==> src/rtl/gray_step_arbiter.sv <==
// Round-robin arbiter that shares one external 3-bit gray counter between two requesters.
// Each granted job optionally clears the counter, steps it N times, then reports code and overflow.
module gray_step_arbiter #(
  parameter int STEP_W = 4,
  parameter int CODE_W = 3
) (
  input  logic              Clk,
  input  logic              Reset_n,
  input  logic              Req0,
  input  logic              Req1,
  input  logic [STEP_W-1:0] Steps0,
  input  logic [STEP_W-1:0] Steps1,
  input  logic              Clr0,
  input  logic              Clr1,
  output logic              Gnt0,
  output logic              Gnt1,
  output logic              Done0,
  output logic              Done1,
  output logic [CODE_W-1:0] Result,
  output logic              Ovf,
  output logic              Busy,
  output logic              Cnt_Reset,
  output logic              Cnt_En,
  input  logic [CODE_W-1:0] Cnt_Value,
  input  logic              Cnt_Overflow
);

  typedef enum logic [1:0] {
    ST_IDLE  = 2'd0,
    ST_CLEAR = 2'd1,
    ST_RUN   = 2'd2,
    ST_DONE  = 2'd3
  } state_t;

  state_t              state_q, state_d;
  logic [STEP_W-1:0]   remain_q, remain_d;
  logic                id_q, id_d;
  logic                last_q, last_d;
  logic                gnt0_q, gnt0_d;
  logic                gnt1_q, gnt1_d;
  logic                done0_q, done0_d;
  logic                done1_q, done1_d;
  logic [CODE_W-1:0]   result_q, result_d;
  logic                ovf_q, ovf_d;
  logic                busy_q;
  logic                cnt_reset_q;
  logic                cnt_en_q;

  logic                elig0_s, elig1_s;
  logic                pick_s;
  logic [STEP_W-1:0]   steps_sel_s;
  logic                clr_sel_s;

  // A requester whose Done pulse is showing is not eligible, so it cannot be re-granted back to back.
  assign elig0_s = Req0 & ~done0_q;
  assign elig1_s = Req1 & ~done1_q;

  // Next-state logic: arbitration, step countdown and result capture.
  always_comb begin
    state_d     = state_q;
    remain_d    = remain_q;
    id_d        = id_q;
    last_d      = last_q;
    gnt0_d      = gnt0_q;
    gnt1_d      = gnt1_q;
    done0_d     = 1'b0;
    done1_d     = 1'b0;
    result_d    = result_q;
    ovf_d       = ovf_q;

    if (elig0_s && elig1_s) begin
      pick_s = ~last_q;
    end else if (elig1_s) begin
      pick_s = 1'b1;
    end else begin
      pick_s = 1'b0;
    end
    steps_sel_s = pick_s ? Steps1 : Steps0;
    clr_sel_s   = pick_s ? Clr1 : Clr0;

    case (state_q)
      ST_IDLE: begin
        if (elig0_s || elig1_s) begin
          id_d     = pick_s;
          last_d   = pick_s;
          remain_d = steps_sel_s;
          gnt0_d   = ~pick_s;
          gnt1_d   = pick_s;
          if (clr_sel_s) begin
            state_d = ST_CLEAR;
          end else if (steps_sel_s != '0) begin
            state_d = ST_RUN;
          end else begin
            state_d = ST_DONE;
          end
        end else begin
          state_d = ST_IDLE;
        end
      end
      ST_CLEAR: begin
        if (remain_q != '0) begin
          state_d = ST_RUN;
        end else begin
          state_d = ST_DONE;
        end
      end
      ST_RUN: begin
        remain_d = remain_q - STEP_W'(1);
        // RUN is only entered with a non-zero count; <= guards against an impossible zero.
        if (remain_q <= STEP_W'(1)) begin
          state_d = ST_DONE;
        end else begin
          state_d = ST_RUN;
        end
      end
      ST_DONE: begin
        result_d = Cnt_Value;
        ovf_d    = Cnt_Overflow;
        done0_d  = ~id_q;
        done1_d  = id_q;
        gnt0_d   = 1'b0;
        gnt1_d   = 1'b0;
        state_d  = ST_IDLE;
      end
      default: begin
        state_d = ST_IDLE;
      end
    endcase
  end

  // State and output registers; counter controls are registered from the next state.
  always_ff @(posedge Clk or negedge Reset_n) begin
    if (!Reset_n) begin
      state_q     <= ST_IDLE;
      remain_q    <= '0;
      id_q        <= 1'b0;
      last_q      <= 1'b1;
      gnt0_q      <= 1'b0;
      gnt1_q      <= 1'b0;
      done0_q     <= 1'b0;
      done1_q     <= 1'b0;
      result_q    <= '0;
      ovf_q       <= 1'b0;
      busy_q      <= 1'b0;
      cnt_reset_q <= 1'b0;
      cnt_en_q    <= 1'b0;
    end else begin
      state_q     <= state_d;
      remain_q    <= remain_d;
      id_q        <= id_d;
      last_q      <= last_d;
      gnt0_q      <= gnt0_d;
      gnt1_q      <= gnt1_d;
      done0_q     <= done0_d;
      done1_q     <= done1_d;
      result_q    <= result_d;
      ovf_q       <= ovf_d;
      busy_q      <= (state_d != ST_IDLE);
      cnt_reset_q <= (state_d == ST_CLEAR);
      cnt_en_q    <= (state_d == ST_RUN);
    end
  end

  assign Gnt0      = gnt0_q;
  assign Gnt1      = gnt1_q;
  assign Done0     = done0_q;
  assign Done1     = done1_q;
  assign Result    = result_q;
  assign Ovf       = ovf_q;
  assign Busy      = busy_q;
  assign Cnt_Reset = cnt_reset_q;
  assign Cnt_En    = cnt_en_q;

endmodule
==> config.mk <==
export PLATFORM = ihp-sg13g2
export DESIGN_NAME = gray_step_arbiter
export DESIGN_NICKNAME = d
export VERILOG_FILES = /design/src/rtl/gray_step_arbiter.sv
export SDC_FILE = /design/constraint.sdc
export NUM_CORES = 1
export LEC_CHECK = 0
export BUFFER_PORTS_ARGS = -buffer_cell sg13g2_buf_4
export CAP_MARGIN = 40
export CORE_AREA = 24 24 87 90
export DETAILED_ROUTE_END_ITERATION = 6
export DIE_AREA = 0 0 111 114
export HOLD_SLACK_MARGIN = 0.03
export PLACE_DENSITY = 0.8
export SLEW_MARGIN = 0
export SYNTH_ARGS = -nofsm -noshare
export SYNTH_HDL_FRONTEND = slang
export SYNTH_SLANG_ARGS = --single-unit
==> constraint.sdc <==
create_clock -name Clk -period 1.1 [get_ports Clk]
set_input_delay 0.33 -clock Clk [delete_from_list [all_inputs] [get_ports Clk]]
set_output_delay 0.33 -clock Clk [all_outputs]
set_load 0.05 [all_outputs]
==> ihp-sg13g2_excerpts/config.mk <==
# Some lines of ihp-sg13g2/config.mk
# The design's config.mk overrides what is set with ?=.
export DONT_USE_CELLS += \
sg13g2_lgcp_1 \
sg13g2_sighold \
sg13g2_slgcp_1 \
sg13g2_dfrbp_2
export CORE_MARGIN ?= 17.5
export PLACE_DENSITY ?= 0.65
export MIN_ROUTING_LAYER    ?= Metal2
export MAX_ROUTING_LAYER    ?= Metal5
==> ihp-sg13g2_excerpts/tech.lef <==
# Some lines of ihp-sg13g2/lef/sg13g2_tech.lef
LAYER Metal2
  TYPE ROUTING ;
  DIRECTION VERTICAL ;
  PITCH 0.48 ;
  WIDTH 0.20 ;
END Metal2
LAYER Metal3
  TYPE ROUTING ;
  DIRECTION HORIZONTAL ;
  PITCH 0.42 ;
  WIDTH 0.20 ;
END Metal3
LAYER Metal4
  TYPE ROUTING ;
  DIRECTION VERTICAL ;
  PITCH 0.48 ;
  WIDTH 0.20 ;
END Metal4
LAYER Metal5
  TYPE ROUTING ;
  DIRECTION HORIZONTAL ;
  PITCH 0.42 ;
  WIDTH 0.20 ;
END Metal5
# Some lines of ihp-sg13g2/lef/sg13g2_stdcell.lef
SITE CoreSite
  CLASS CORE ;
  SIZE 0.48 BY 3.78 ;
END CoreSite
==> ihp-sg13g2_excerpts/setRC.tcl <==
# Some lines of ihp-sg13g2/setRC.tcl
# Resistance in kohm and capacitance in pF, per um of wire. Final timing uses extracted values instead.
set_layer_rc -layer Metal2 -resistance 2.53519E-03 -capacitance 1.69121E-04
set_layer_rc -layer Metal3 -resistance 1.54329E-03 -capacitance 1.82832E-04
set_layer_rc -layer Metal4 -resistance 6.31424E-04 -capacitance 1.66454E-04
set_layer_rc -layer Metal5 -resistance 6.84051E-04 -capacitance 8.57431E-05
set_wire_rc -signal -resistance 2.07259E-03 -capacitance 1.73072E-04
set_wire_rc -clock -resistance 2.48603E-03 -capacitance 1.44812E-04
==> ihp-sg13g2_excerpts/cells.lib <==
/* An excerpt, not the whole library; the values are those that the flow read. Cells: for some kinds
   of gate, the type with the most total area after synthesis of the first run. Some cells of the
   worst setup path after synthesis of the first run are included. Delay tables are given for some
   arcs of that path, cut to the rows and columns near its slews and loads. Where several tables fit
   an arc's edges, the slowest sets its delay; tables that set no delay on this path are left out.
   Other cells, attributes and tables are omitted. */
/* ihp-sg13g2/lib/sg13g2_stdcell_typ_1p20V_25C.lib */
library (sg13g2_stdcell_typ_1p20V_25C) {
  delay_model : table_lookup;
  capacitive_load_unit (1,pf);
  leakage_power_unit : "1pW";
  time_unit : "1ns";
  voltage_unit : "1V";
  nom_temperature : 25;
  nom_voltage : 1.2;
  operating_conditions (sg13g2_stdcell_typ_1p20V_25C) {
    process : 1;
    temperature : 25;
    voltage : 1.2;
  }
  lu_table_template (TIMING_DELAY_7x7ds1) {
    variable_1 : input_net_transition;
    variable_2 : total_output_net_capacitance;
  }
  cell (sg13g2_and2_1) {
    area : 9.072;
    pin (X) {
      direction : "output";
      function : "(A*B)";
      timing () {
        related_pin : "B";
        timing_sense : positive_unate;
        timing_type : combinational;
        cell_rise (TIMING_DELAY_7x7ds1) {
          index_1 ("0.0186, 0.0966, 0.174");
          index_2 ("0.001, 0.0234, 0.039");
          values ( \
            "0.0708644, 0.139707, 0.183297", \
            "0.101782, 0.171414, 0.21506", \
            "0.12286, 0.19369, 0.237393" \
          );
        }
      }
    }
    pin (A) {
      direction : "input";
      capacitance : 0.00254256;
      rise_capacitance : 0.00254437;
      fall_capacitance : 0.00254074;
    }
    pin (B) {
      direction : "input";
      capacitance : 0.00253612;
      rise_capacitance : 0.0025895;
      fall_capacitance : 0.00248274;
    }
  }
  cell (sg13g2_buf_4) {
    area : 14.5152;
    pin (X) {
      direction : "output";
      function : "A";
      timing () {
        related_pin : "A";
        timing_sense : positive_unate;
        timing_type : combinational;
        cell_rise (TIMING_DELAY_7x7ds1) {
          index_1 ("0.0186, 0.0966");
          index_2 ("0.001, 0.0936, 0.156");
          values ( \
            "0.0708627, 0.146472, 0.190494", \
            "0.112562, 0.189354, 0.233147" \
          );
        }
      }
    }
    pin (A) {
      direction : "input";
      capacitance : 0.00370215;
      rise_capacitance : 0.0038592;
      fall_capacitance : 0.00354511;
    }
  }
  cell (sg13g2_dfrbpq_1) {
    area : 48.9888;
    cell_leakage_power : 510.516;
    pin (Q) {
      direction : "output";
      function : "IQ";
      timing () {
        related_pin : "CLK";
        timing_sense : non_unate;
        timing_type : rising_edge;
        cell_fall (TIMING_DELAY_7x7ds1) {
          index_1 ("0.0186, 0.0966");
          index_2 ("0.0234, 0.039, 0.0648");
          values ( \
            "0.209118, 0.243731, 0.300859", \
            "0.246853, 0.281603, 0.338701" \
          );
        }
      }
    }
    pin (CLK) {
      direction : "input";
      capacitance : 0.00276968;
      rise_capacitance : 0.00296935;
      fall_capacitance : 0.00253673;
    }
    pin (D) {
      direction : "input";
      capacitance : 0.00141962;
      rise_capacitance : 0.00140953;
      fall_capacitance : 0.00142972;
    }
    pin (RESET_B) {
      direction : "input";
      capacitance : 0.00508666;
      rise_capacitance : 0.00509659;
      fall_capacitance : 0.00507838;
    }
    ff (IQ,IQN) {
      clear : "RESET_B'";
      clocked_on : "CLK";
      next_state : "D";
    }
  }
  cell (sg13g2_mux2_1) {
    area : 18.144;
    cell_leakage_power : 246.339;
    pin (X) {
      direction : "output";
      function : "(!S*A0)+(S*A1)";
      timing () {
        related_pin : "S";
        timing_sense : negative_unate;
        timing_type : combinational;
        when : "(A0 * !A1)";
        cell_fall (TIMING_DELAY_7x7ds1) {
          index_1 ("0.0186, 0.0966, 0.174");
          index_2 ("0.001, 0.0234, 0.039");
          values ( \
            "0.138607, 0.204684, 0.240811", \
            "0.171992, 0.237997, 0.274246", \
            "0.193266, 0.259153, 0.295551" \
          );
        }
      }
    }
    pin (A0) {
      direction : "input";
      capacitance : 0.00278055;
      rise_capacitance : 0.00282301;
      fall_capacitance : 0.00273808;
    }
    pin (A1) {
      direction : "input";
      capacitance : 0.00288461;
      rise_capacitance : 0.0029269;
      fall_capacitance : 0.00284232;
    }
    pin (S) {
      direction : "input";
      capacitance : 0.00505031;
      rise_capacitance : 0.00509659;
      fall_capacitance : 0.00500403;
    }
  }
  cell (sg13g2_nand2b_1) {
    area : 9.072;
    pin (Y) {
      direction : "output";
      function : "!(!A_N*B)";
      timing () {
        related_pin : "A_N";
        timing_sense : positive_unate;
        timing_type : combinational;
        cell_fall (TIMING_DELAY_7x7ds1) {
          index_1 ("0.0966, 0.174");
          index_2 ("0.001, 0.0234, 0.039");
          values ( \
            "0.0948581, 0.191487, 0.25572", \
            "0.11484, 0.211766, 0.276001" \
          );
        }
      }
    }
    pin (A_N) {
      direction : "input";
      capacitance : 0.00224218;
      rise_capacitance : 0.0022721;
      fall_capacitance : 0.00221226;
    }
    pin (B) {
      direction : "input";
      capacitance : 0.00302537;
      rise_capacitance : 0.00314371;
      fall_capacitance : 0.00290704;
    }
  }
  cell (sg13g2_nor2_1) {
    area : 7.2576;
    cell_leakage_power : 82.9235;
    pin (Y) {
      direction : "output";
      function : "!(A+B)";
    }
    pin (A) {
      direction : "input";
      capacitance : 0.00304068;
      rise_capacitance : 0.00301218;
      fall_capacitance : 0.00306918;
    }
    pin (B) {
      direction : "input";
      capacitance : 0.00291906;
      rise_capacitance : 0.00299277;
      fall_capacitance : 0.00284534;
    }
  }
  cell (sg13g2_o21ai_1) {
    area : 9.072;
    cell_leakage_power : 126.64;
    pin (Y) {
      direction : "output";
      function : "!((A1+A2)*B1)";
      timing () {
        related_pin : "A2";
        timing_sense : negative_unate;
        timing_type : combinational;
        cell_rise (TIMING_DELAY_7x7ds1) {
          index_1 ("0.0186, 0.0966, 0.174");
          index_2 ("0.001, 0.0234");
          values ( \
            "0.0584838, 0.216364", \
            "0.0878974, 0.251992", \
            "0.108542, 0.286795" \
          );
        }
      }
    }
    pin (A1) {
      direction : "input";
      capacitance : 0.00337155;
      rise_capacitance : 0.00346418;
      fall_capacitance : 0.00327892;
    }
    pin (A2) {
      direction : "input";
      capacitance : 0.0033406;
      rise_capacitance : 0.00352754;
      fall_capacitance : 0.00315366;
    }
    pin (B1) {
      direction : "input";
      capacitance : 0.00320963;
      rise_capacitance : 0.00329962;
      fall_capacitance : 0.00311964;
    }
  }
}
; Word-level counts from Yosys, hierarchy flattened
; Index checks and enable logic that the tools add are counted.
; W data, S select, Z words.
[op_classes]
muxes = 18
bitwise_logic = 7
add_sub_neg = 1
n_reduce_logical = 11
n_eq_ne = 6
magnitude_cmp = 1
[ops]
columns = cell, count
row1 = $mux W1, 10
row2 = $mux W4, 2
row3 = $pmux W2 S4, 1
row4 = $pmux W4 S2, 1
row5 = $reduce_bool A4 Y1, 2
row6 = $eq A2 B2 Y1 const B, 3
row7 = $reduce_and A2 Y1, 3
row8 = $reduce_bool A2 Y1, 3
row9 = $not A1 Y1, 5
row10 = $eq A2 B1 Y1 const B, 2
row11 = $le A4 B1 Y1 const B, 1
row12 = $mux W2, 2
row13 = $pmux W1 S2, 2
row14 = $sub A4 B1 Y4 const B, 1
row15 = $and A1 B1 Y1, 2
row16 = $logic_not A2 Y1, 1
row17 = $ne A2 B2 Y1 const B, 1
row18 = $logic_and A1 B1 Y1, 1
row19 = $logic_or A1 B1 Y1, 1
[totals]
inputBits = 18
elab_cells = 57
out_inout_bits = 11
register_bits = 19

; Longest topological paths before layout
; Gate-level depths: netlist of the first run.
[logic_depth]
depth_word = 11
depth_mapped = 6

; Worst setup path after synthesis of the first run
; Ideal clock, no wire load.
[synth_timing]
path_type = reg2reg
from = register done0_q (netlist: Done0)
to = register state_q[1]
slack_ns = 0.044
arrival_time_ns = 0.940
path_stages_with_launch = 7
path_cell_list = dfrbpq_1 -> nand2b_1 -> o21ai_1 -> buf_4 -> mux2_1 -> o21ai_1 -> and2_1
[synth_between]
elab_chain_len = 8
word_cells_on_any_way = 9
classes_between = mux (5) / bitwise (2) / reduce/logical (2)
[synth_lines]
columns = item, line
row1 = "start, declared", 41  ; logic done0_q, done0_d;
row2 = "start signal, assigned", 154  ; done0_q <= done0_d;
row3 = $not A1 Y1 (*), 55  ; assign elig0_s = Req0 & ~done0_q;
row4 = $and A1 B1 Y1 (*), 55
row5 = $logic_and A1 B1 Y1, 71  ; if (elig0_s && elig1_s) begin
row6 = $mux W1, 71
row7 = $mux W1, 79  ; clr_sel_s = pick_s ? Clr1 : Clr0;
row8 = $mux W2, 89  ; if (clr_sel_s) begin
row9 = $mux W2 (*), 83  ; if (elig0_s || elig1_s) begin
row10 = $pmux W2 S4 (*), 81  ; case (state_q)
row11 = net state_d[1], 35  ; state_t state_q, state_d;
row12 = "end signal, assigned", 148  ; state_q <= state_d;
row13 = "end, declared", 35
; The timed path passes the listed nets; every way through them passes the cells marked *.
; A chain may end at the register's enable or synchronous reset.

; Worst setup path in the final report of the first run
; Ends and elaborated chain as after synthesis.

; Cells and area after synthesis of the first run, for the excerpt's cell types
[synth_cell_usage]
columns = cell_type, count, total_area_um2
row1 = dfrbpq_1, 19, 930.8
row2 = mux2_1, 7, 127.0
row3 = nor2_1, 12, 87.1
row4 = o21ai_1, 8, 72.6
row5 = and2_1, 7, 63.5
row6 = buf_4, 2, 29.0
row7 = nand2b_1, 2, 18.1
row8 = types not in the excerpt (13), 33, 339.3
row9 = total, 90, 1667.4

; Cell delays on the worst setup path before layout of the first run
; Ideal clock, no wire load.
[synth_launch]
path_type = reg2reg
launch_clock_arrival_ns = 0.0000
[synth_arcs]
columns = cell_type, pins, edge_in_out, in_slew_ns, fanout, output_load_pF, arc_delay_ns, out_arrival_ns
row1 = dfrbpq_1, CLK->Q, rise->fall, 0.0000, 3, 0.0551, 0.2703, 0.2703
row2 = nand2b_1, A_N->Y, fall->fall, 0.1730, 1, 0.0032, 0.1239, 0.3942
row3 = o21ai_1, A2->Y, fall->rise, 0.0386, 1, 0.0039, 0.0864, 0.4805
row4 = buf_4, A->X, rise->rise, 0.0774, 7, 0.0285, 0.1251, 0.6056
row5 = mux2_1, S->X, rise->fall, 0.0472, 2, 0.0056, 0.1645, 0.7701
row6 = o21ai_1, A2->Y, fall->rise, 0.0422, 1, 0.0026, 0.0787, 0.8488
row7 = and2_1, B->X, rise->rise, 0.0660, 1, 0.0014, 0.0909, 0.9398
[synth_capture]
arrival_time_ns = 0.9398
required_ns = 0.9838
slack_ns = 0.0441

==> results of run 1 <==
-- synth_stat cells --
cell type	count	area share (%)
dfrbpq_1	19	56
nor2_1	12	5.2
o21ai_1	8	4.4
a21oi_1	7	3.8
and2_1	7	3.8
mux2_1	7	7.6
nor2b_1	4	2.2
inv_1	3	0.98
nand2_1	3	1.3
nand3_1	3	1.6
nor4_1	3	2.0
a21o_1	2	1.5
a221oi_1	2	1.7
buf_4	2	1.7
mux2_2	2	2.4
nand2b_1	2	1.1
buf_1	1	0.44
nand3b_1	1	0.76
nor2b_2	1	0.76
or4_1	1	0.87
-- layout by cell type, fill, tap and decap left out, types with 3 or more instances in the layout --
master | netlist | routed
a21oi_1 | 7 | 7
and2_1 | 7 | 7
buf_1 | 1 | 3
buf_2 | 0 | 10
buf_4 | 2 | 29
dfrbpq_1 | 19 | 19
inv_1 | 3 | 4
mux2_1 | 7 | 7
nand2_1 | 3 | 3
nand3_1 | 3 | 3
nor2_1 | 12 | 12
nor2b_1 | 4 | 4
nor4_1 | 3 | 3
o21ai_1 | 8 | 8
-- worst max-delay path, cell delays in order, from the launching register on --
cell and delay (ns):
dfrbpq_1 0.20, nand2b_1 0.09, o21ai_1 0.10, buf_4 0.14
mux2_1 0.17, o21ai_1 0.09, and2_1 0.10
-- where the power goes --
group | internal (mW) | switching, mW | total, mW
combinational | 0.460 | 0.530 | 0.991
sequential | 1.33 | 0.155 | 1.49
clock | 0.0930 | 0.144 | 0.237
-- per-layer routing --
metal / global-route usage (%) / wire, um
Metal5: 0 / 0
Metal2: 11.6 / 2080
Metal4: 0 / 64
Metal3: 5.06 / 1230
-- through the flow --
stage | utilization, % | hold WS, ns | cells | power, mW | TNS [ns]
2_1_floorplan | - | 0.242 | 90 | 2.15 | 0
3_3_place_gp | 55.7 | 0.254 | 124 | 2.48 | -0.116
3_5_place_dp | 55.7 | 0.254 | 124 | 2.51 | -0.211
4_1_cts | 57.1 | 0.270 | 130 | 2.74 | 0
5_1_grt | 57.1 | 0.290 | 130 | 2.87 | 0
6_report | 57.1 | 0.267 | 130 | 2.72 | 0
-- worst paths after layout --
check | end | slack, ns | cells after the start
min in group asynchronous | Result[1] | 0.33 | 1
max in group asynchronous | Gnt1 | 0.58 | 2
hold / removal | Done0 | 0.27 | 1
setup reg to reg | state_q[1] | 0.11 | 6
setup / recovery | state_q[1] | 0.11 | 6
hold reg to reg | Done0 | 0.27 | 1
-- cell families (layout without fill, tap and decap cells) --
family                 count (synthesis)  after routing  share of synthesized area (%)
flip-flops                            19             19                           55.8
buffers and inverters                  6             46                           3.16
AND/OR/NAND/NOR                       37             37                           19.6
AO/OA/AOI/OAI                         19             19                           11.4
multiplexers                           9              9                           10.0
-- final cells by class --
| class | instances | share of cell area (%) |
|---|---|---|
| inverters | 3 | 0.753 |
| flip-flops and latches | 19 | 42.9 |
| multi-input cells | 65 | 31.5 |
| clock buffers | 5 | 2.09 |
| clock inverters | 1 | 0.251 |
| repair buffers | 37 | 22.5 |
==> reports/results.ini, run 1 <==
[run_status]
status = complete, no violations

[logic_synthesis]
syn_inst = 90
synth_area_per_cell_um2 = 18.5
yosysSeqAreaShare_pct = 55.8
ys_ff_latch = 19
ys_warn_count = 1
netlist_area_mm2 = 0.00167
ys_types = 20
synth_nets = 108

[global_routing]
first_global_vias = 768
grt.total_usage_pct = 3.93
grt_antenna_before_repair = 0
grt_max_degree = 9
grt_pass1_wl_mm = 5.14
overflow = 0

[pwr]
p_leak_nw = 117
power.density_mw_per_mm2 = 1250
peakVddDrop_mv = 9.73

[worst_hold_path]
hp-class = flop to flop
holdCritStartpoint = id_q

[cells_and_area]
diodes = 0
syn_to_final_growth_pct = 30.1
seq_area_um2 = 931
largest_register_ffs = 4
top_register = remain_q
nets = 149
drive_gt1_share_pct = 32.3
final_area_mm2 = 0.00217
fillCellCount = 210
multi_input_area_um2 = 684

[route]
drc_errors = 0
wl_mm = 3.37
firstDrtPassIters = 4
post_drt_via_cell_ratio = 5.77
ant_nets = 0
drt_iter0_drc = 61
vias = 750
wire_per_inst_um = 25.9

[clock_network]
clkSlewWorstSetupHoldPaths_ns = 0.06
cts_tree = built
clockBufferDepth = 2
ctsResizeCount = 0
cts_sinks = 19
cts_setup_buffers = 0
ctsHtreeMaxLevel = 2
cts-hold-fix-buffers = 0
clock_latency_ns = 0.19
cts_root_buf = buf_2
cts_buffers = 5

[timing]
maxSlewHeadroom_pct = 91.5
hold_viol = 0
drv_fanout = 0
fin_crit_ns = 0.992
worst_pin_slew_ns = 0.214
fin_ws_ns = 0.108
finalCritPeriodShare_pct = 90.2
fin_skew_ns = 0.00400
final_max_slew_viol_count = 0
fmax_ghz = 1.01
setup_viol = 0
rsz0062_at_grt = no

[placed_design]
place_ws_ns = -0.0609
port_buffers = 28
dp_hpwl_mm = 2.82
place_congestion = 0.479
placed_area_mm2 = 0.00212

[floorplan]
row_count = 16
dieArea_mm2 = 0.0127
io_pins = 29
tap_cells = 0
die_w_um = 111
core-area_mm2 = 0.00380
die_h_um = 114
initial_core_util_pct = 43.8

[worst_setup_path]
crit_type = flop to flop
endpoint_kind = flop
cp_data_required_time_ns = 1.18
cp.arrival_ns = 1.07
path_max_fanout = 7
crit_path_start_kind = flop
worstSetupStartpoint = Done0
reg2reg_from = Done0

[flow_run]
max_cap_violations = 0

No activity file was read; power rests on OpenSTA's default activity.
==> inputs of run 2 (changes only) <==
--- a/config.mk
+++ b/config.mk
@@ -8,9 +8,10 @@
 export BUFFER_PORTS_ARGS = -buffer_cell sg13g2_buf_4
 export CAP_MARGIN = 40
-export CORE_AREA = 24 24 87 90
+export CORE_ASPECT_RATIO = 0.8
+export CORE_MARGIN = 24
+export CORE_UTILIZATION = 30
 export DETAILED_ROUTE_END_ITERATION = 6
-export DIE_AREA = 0 0 111 114
 export HOLD_SLACK_MARGIN = 0.03
-export PLACE_DENSITY = 0.8
+export PLACE_DENSITY = 0.62
 export SLEW_MARGIN = 0
 export SYNTH_ARGS = -nofsm -noshare
==> constraint.sdc (replaced) <==
create_clock -name Clk -period 1.1 [get_ports Clk]
set_input_delay 0.11 -clock Clk [delete_from_list [all_inputs] [get_ports Clk]]
set_output_delay 0.11 -clock Clk [all_outputs]
set_load 0.05 [all_outputs]
==> run 2 against run 1 <==
Effect of this change:
- fmax is 0.89% higher
- die area is 19% higher
- final cell count shrank 1.5%
- power rose by 2.9%
- combinational power is essentially flat
- critical path depth did not move
- critical path type unchanged
- largest power group unchanged
==> reports/results.ini, run 2 (same netlist as run 1, synthesis figures left out) <==
[run_status]
status = complete, no violations

[worst_hold_path]
holdPathStages = 2
holdCritStartpoint = Cnt_Value[1]
hp-class = input pin to flop
hold_path_end = Result[1]

[cells_and_area]
final_area_mm2 = 0.00217
syn_to_final_growth_pct = 30.0
fin_util_pct = 43.2
nets = 147
diodes = 0
largest_register_ffs = 4
final_common_cell = buf_4
layout_common_cells = buf_4 (33), dfrbpq_1 (19), nor2_1 (12), o21ai_1 (8)
layout.cells.non_filler = 128
top_register = remain_q
drive_gt1_share_pct = 28.9
fillCellCount = 318

[timing]
fin_skew_ns = 0.00317
finalCritPeriodShare_pct = 89.4
setup_viol = 0
setup-tns-final_ns = 0
final_max_slew_viol_count = 0
hold_viol = 0
maxSlewHeadroom_pct = 91.1
hold_ws_ns = 0.113
drv_fanout = 0
fmax_ghz = 1.02
fin_crit_ns = 0.984
worst_pin_slew_ns = 0.224
rsz0062_at_grt = no
fin_ws_ns = 0.116

[floorplan]
die_h_um = 115
initial_core_util_pct = 33.2
die_w_um = 131
io_pins = 29
tap_cells = 0
row_count = 16
core-area_mm2 = 0.00502
dieArea_mm2 = 0.0151

[clock_network]
cts_root_buf = buf_4
ctsHtreeMaxLevel = 2
cts_setup_buffers = 0
cts_sinks = 19
clockBufferDepth = 2
clock_latency_ns = 0.19
cts_buffers = 5
clkSlewWorstSetupHoldPaths_ns = 0.04
cts-hold-fix-buffers = 0
cts_tree = built

[route]
ant_nets = 0
vias = 741
drt_iter0_drc = 40
firstDrtPassIters = 4
wire_per_inst_um = 26.2
wl_mm = 3.36
post_drt_via_cell_ratio = 5.79
drc_errors = 0

[placed_design]
port_buffers = 28
dp.cells = 122
place_congestion = 0.556
place_ws_ns = 0.0756
placed_area_mm2 = 0.00209
dp_hpwl_mm = 2.76

[pwr]
pwr-share-clk_pct = 11.5
p_sw_share_pct = 29.9
switchingPower_mw = 0.834
power.density_mw_per_mm2 = 1290
p_seq_share_pct = 53.0
peakVddDrop_mv = 3.96
combPwrFrac_pct = 35.6
p_int_mw = 1.96
p_leak_nw = 191
total_power_mw = 2.79

[global_routing]
grt.total_usage_pct = 3.23
overflow = 0
grt_pass1_wl_mm = 5.20
first_global_vias = 835
grt_max_degree = 9
grt_antenna_before_repair = 0

[worst_setup_path]
r2r_slack_ns = 0.12
cp_data_required_time_ns = 1.17
crit_path_start_kind = flop
crit_type = flop to flop
path_common_cell = o21ai_1
critPathBufInv = 1
timing.rr.end = state_q[1]
endpoint_kind = flop
cp_top_family = flip-flops
reg2reg_from = Done0
critPathMaxStageDelay_ns = 0.19
path_max_fanout = 7
cp.arrival_ns = 1.06
rr_worst_depth = 6
crit_chain = nand2b_1 > o21ai_1 > buf_2 > mux2_1 > o21ai_1 > and2_1
cp_slowest_cell = dfrbpq_1

[flow_run]
max_cap_violations = 0

-- run 2: worst max-delay path by stage --
stage          slack (ns)          to  cells after the start  start
2_1_floorplan        0.04  state_q[1]                      6  Done0
3_3_place_gp         0.11  state_q[1]                      6  Done0
3_5_place_dp         0.08  state_q[1]                      6  Done0
4_1_cts              0.06  state_q[1]                      6  Done0
5_1_grt              0.02  state_q[1]                      6  Done0
6_report             0.12  state_q[1]                      6  Done0
-- run 2: area by class of cell --
cell class	instances	area [um^2]	share of cell area, %
clock inverter	1	5.44	0.251
sequential	19	931	42.9
multi-input combinational	65	684	31.5
clock buffer	5	72.6	3.35
inverter	3	16.3	0.753
timing repair buffer	35	459	21.2
-- run 2: power by group through the flow --
| stage | registers [mW] | clock network (mW) | logic (mW) |
|---|---|---|---|
| after floorplan | 1.71 | 0 | 0.440 |
| after detailed placement | 1.49 | 0 | 1.00 |
| after global placement | 1.48 | 0 | 0.993 |
| final | 1.48 | 0.321 | 0.993 |
| after CTS | 1.48 | 0.332 | 1.01 |
| after global routing | 1.51 | 0.364 | 1.09 |
-- run 2: timing repair --
item | CTS | global route
endpoints found under the setup margin | 0 | 3
endpoints found under the hold margin | 0 | 0
gates resized for setup | 0 | 1
-- run 2: per-layer routing --
layer | vias to the layer above | wire (um) | track usage, %
Metal1 | 406 | - | -
Metal2 | 327 | 1580 | 6.87
Metal3 | 8 | 1760 | 6.11
Metal5 | - | 0 | 0
Metal4 | 0 | 20 | 0
==> inputs of run 3 (changes only) <==
- CORE_AREA: unset -> 24 24 87 90
- CORE_ASPECT_RATIO: 0.8 -> unset
- CORE_MARGIN: 24 -> unset
- CORE_UTILIZATION: 30 -> unset
- DIE_AREA: unset -> 0 0 111 114
- GPL_ROUTABILITY_DRIVEN: unset -> 0
- PLACE_DENSITY: 0.62 -> 0.8
==> run 3 against run 2 <==
Effect of this change:
- sequential share of layout area increased by 0.69 points
- worst setup slack lost 0.020 ns
- global-route usage up 0.64 points
- first-iteration DRC count increased by 60%
- clock power fell by 26%
- routed wire length down 1.2%
- non-clock buffer count decreased by 1
- register-to-register slack lost 0.02 ns
- largest power group unchanged
==> reports/results.ini, run 3 (same netlist as run 1, synthesis figures left out) <==
[run_status]
status = complete, no violations

[cells_and_area]
multi_input_area_um2 = 684
final_common_cell = buf_4
nets = 146
top_register = remain_q
diodes = 0
layout_common_cells = buf_4 (28), dfrbpq_1 (19), nor2_1 (12), o21ai_1 (8)
seq_area_um2 = 931
syn_to_final_growth_pct = 28.0
drive_gt1_share_pct = 29.1
final_area_mm2 = 0.00213
largest_register_ffs = 4
fillCellCount = 207

[clock_network]
cts_sinks = 19
cts_buffers = 5
clkSlewWorstSetupHoldPaths_ns = 0.06
cts_root_buf = buf_2
cts_tree = built
clockBufferDepth = 2
clock_latency_ns = 0.19
ctsResizeCount = 0
cts-hold-fix-buffers = 0
cts_setup_buffers = 0
ctsHtreeMaxLevel = 2

[floorplan]
tap_cells = 0
die_h_um = 114
core-area_mm2 = 0.00380
io_pins = 29
initial_core_util_pct = 43.8
die_w_um = 111
dieArea_mm2 = 0.0127
row_count = 16

[worst_setup_path]
rr_worst_depth = 6
cp.arrival_ns = 1.08
crit_type = flop to flop
crit_path_start_kind = flop
timing.rr.end = state_q[1]
reg2reg_from = Done0
r2r_slack_ns = 0.1
endpoint_kind = flop
path_max_fanout = 7
cp_data_required_time_ns = 1.18

[timing]
setup-tns-final_ns = 0
drv_fanout = 0
hold_viol = 0
setup_viol = 0
final_max_slew_viol_count = 0
fmax_ghz = 0.997
rsz0062_at_grt = no
fin_skew_ns = 0.00453
fin_crit_ns = 1.00
finalCritPeriodShare_pct = 91.2
worst_pin_slew_ns = 0.311
maxSlewHeadroom_pct = 87.6

[pwr]
power.density_mw_per_mm2 = 1270
total_power_mw = 2.70
p_leak_nw = 119
peakVddDrop_mv = 7.33

[global_routing]
grt_pass1_wl_mm = 5.03
overflow = 0
grt_max_degree = 9
grt_antenna_before_repair = 0
first_global_vias = 760
grt.total_usage_pct = 3.87

[route]
drt_iter0_drc = 64
ant_nets = 0
wire_per_inst_um = 26.1
drc_errors = 0
vias = 755
post_drt_via_cell_ratio = 5.94
wl_mm = 3.32
firstDrtPassIters = 4

[placed_design]
dp_hpwl_mm = 2.69
port_buffers = 28
placed_area_mm2 = 0.00208

[flow_run]
max_cap_violations = 0

[worst_hold_path]
hp-class = input pin to asynchronous set/reset pin

==> run 3: cell count changes in the layout (fill, tap and decap cells not counted) <==
cell,before,now
buf_2,1,6
buf_4,33,28
buf_1,6,5
==> run 3: power by group <==
| part | internal [mW] | switching [mW] |
|---|---|---|
| sequential | 1.33 | 0.147 |
| clock | 0.0931 | 0.145 |
| combinational | 0.449 | 0.537 |
| total | 1.87 | 0.829 |
==> run 3: layout make-up <==
cell class / instances / area share, %
clock inverters: 1 / 0.255
repair buffers: 34 / 21.2
clock buffers: 5 / 2.13
flip-flops and latches: 19 / 43.6
inverters: 3 / 0.765
multi-input cells: 65 / 32.1
==> run 3: worst max path at each step <==
stage | startpoint | endpoint | slack, ns | cells past startpoint
3_5_place_dp | Done0 | state_q[1] | 0.08 | 6
5_1_grt | Done0 | state_q[1] | 0.02 | 6
3_3_place_gp | Done0 | state_q[1] | 0.12 | 6
2_1_floorplan | Done0 | state_q[1] | 0.04 | 6
6_report | Done0 | state_q[1] | 0.1 | 6
4_1_cts | Done0 | state_q[1] | 0.05 | 6
==> run 3: worst max-delay path: stages, from the launching register on <==
cell and delay [ns]:
dfrbpq_1 0.20, nand2b_1 0.09, o21ai_1 0.09, buf_2 0.14
mux2_1 0.20, o21ai_1 0.09, and2_1 0.10
==> run 3: metrics by stage <==
step,setup WS (ns),utilization [%],hold WS (ns),cells
2_1_floorplan,0.0441,-,0.207,90
3_3_place_gp,0.117,54.7,0.255,121
3_5_place_dp,0.0838,54.7,0.257,121
4_1_cts,0.0478,56.1,0.0953,127
5_1_grt,0.0212,56.1,0.0730,127
6_report,0.0968,56.1,0.106,127
==> run 3: metal layers <==
layer | vias up | share of wire (%) | global-route usage [%] | wire (um)
Metal1 | 403 | - | - | -
Metal2 | 331 | 60 | 10.9 | 2000
Metal3 | 21 | 37 | 5.37 | 1230
Metal4 | 0 | 2.7 | 0 | 91
Metal5 | - | 0 | 0 | 0
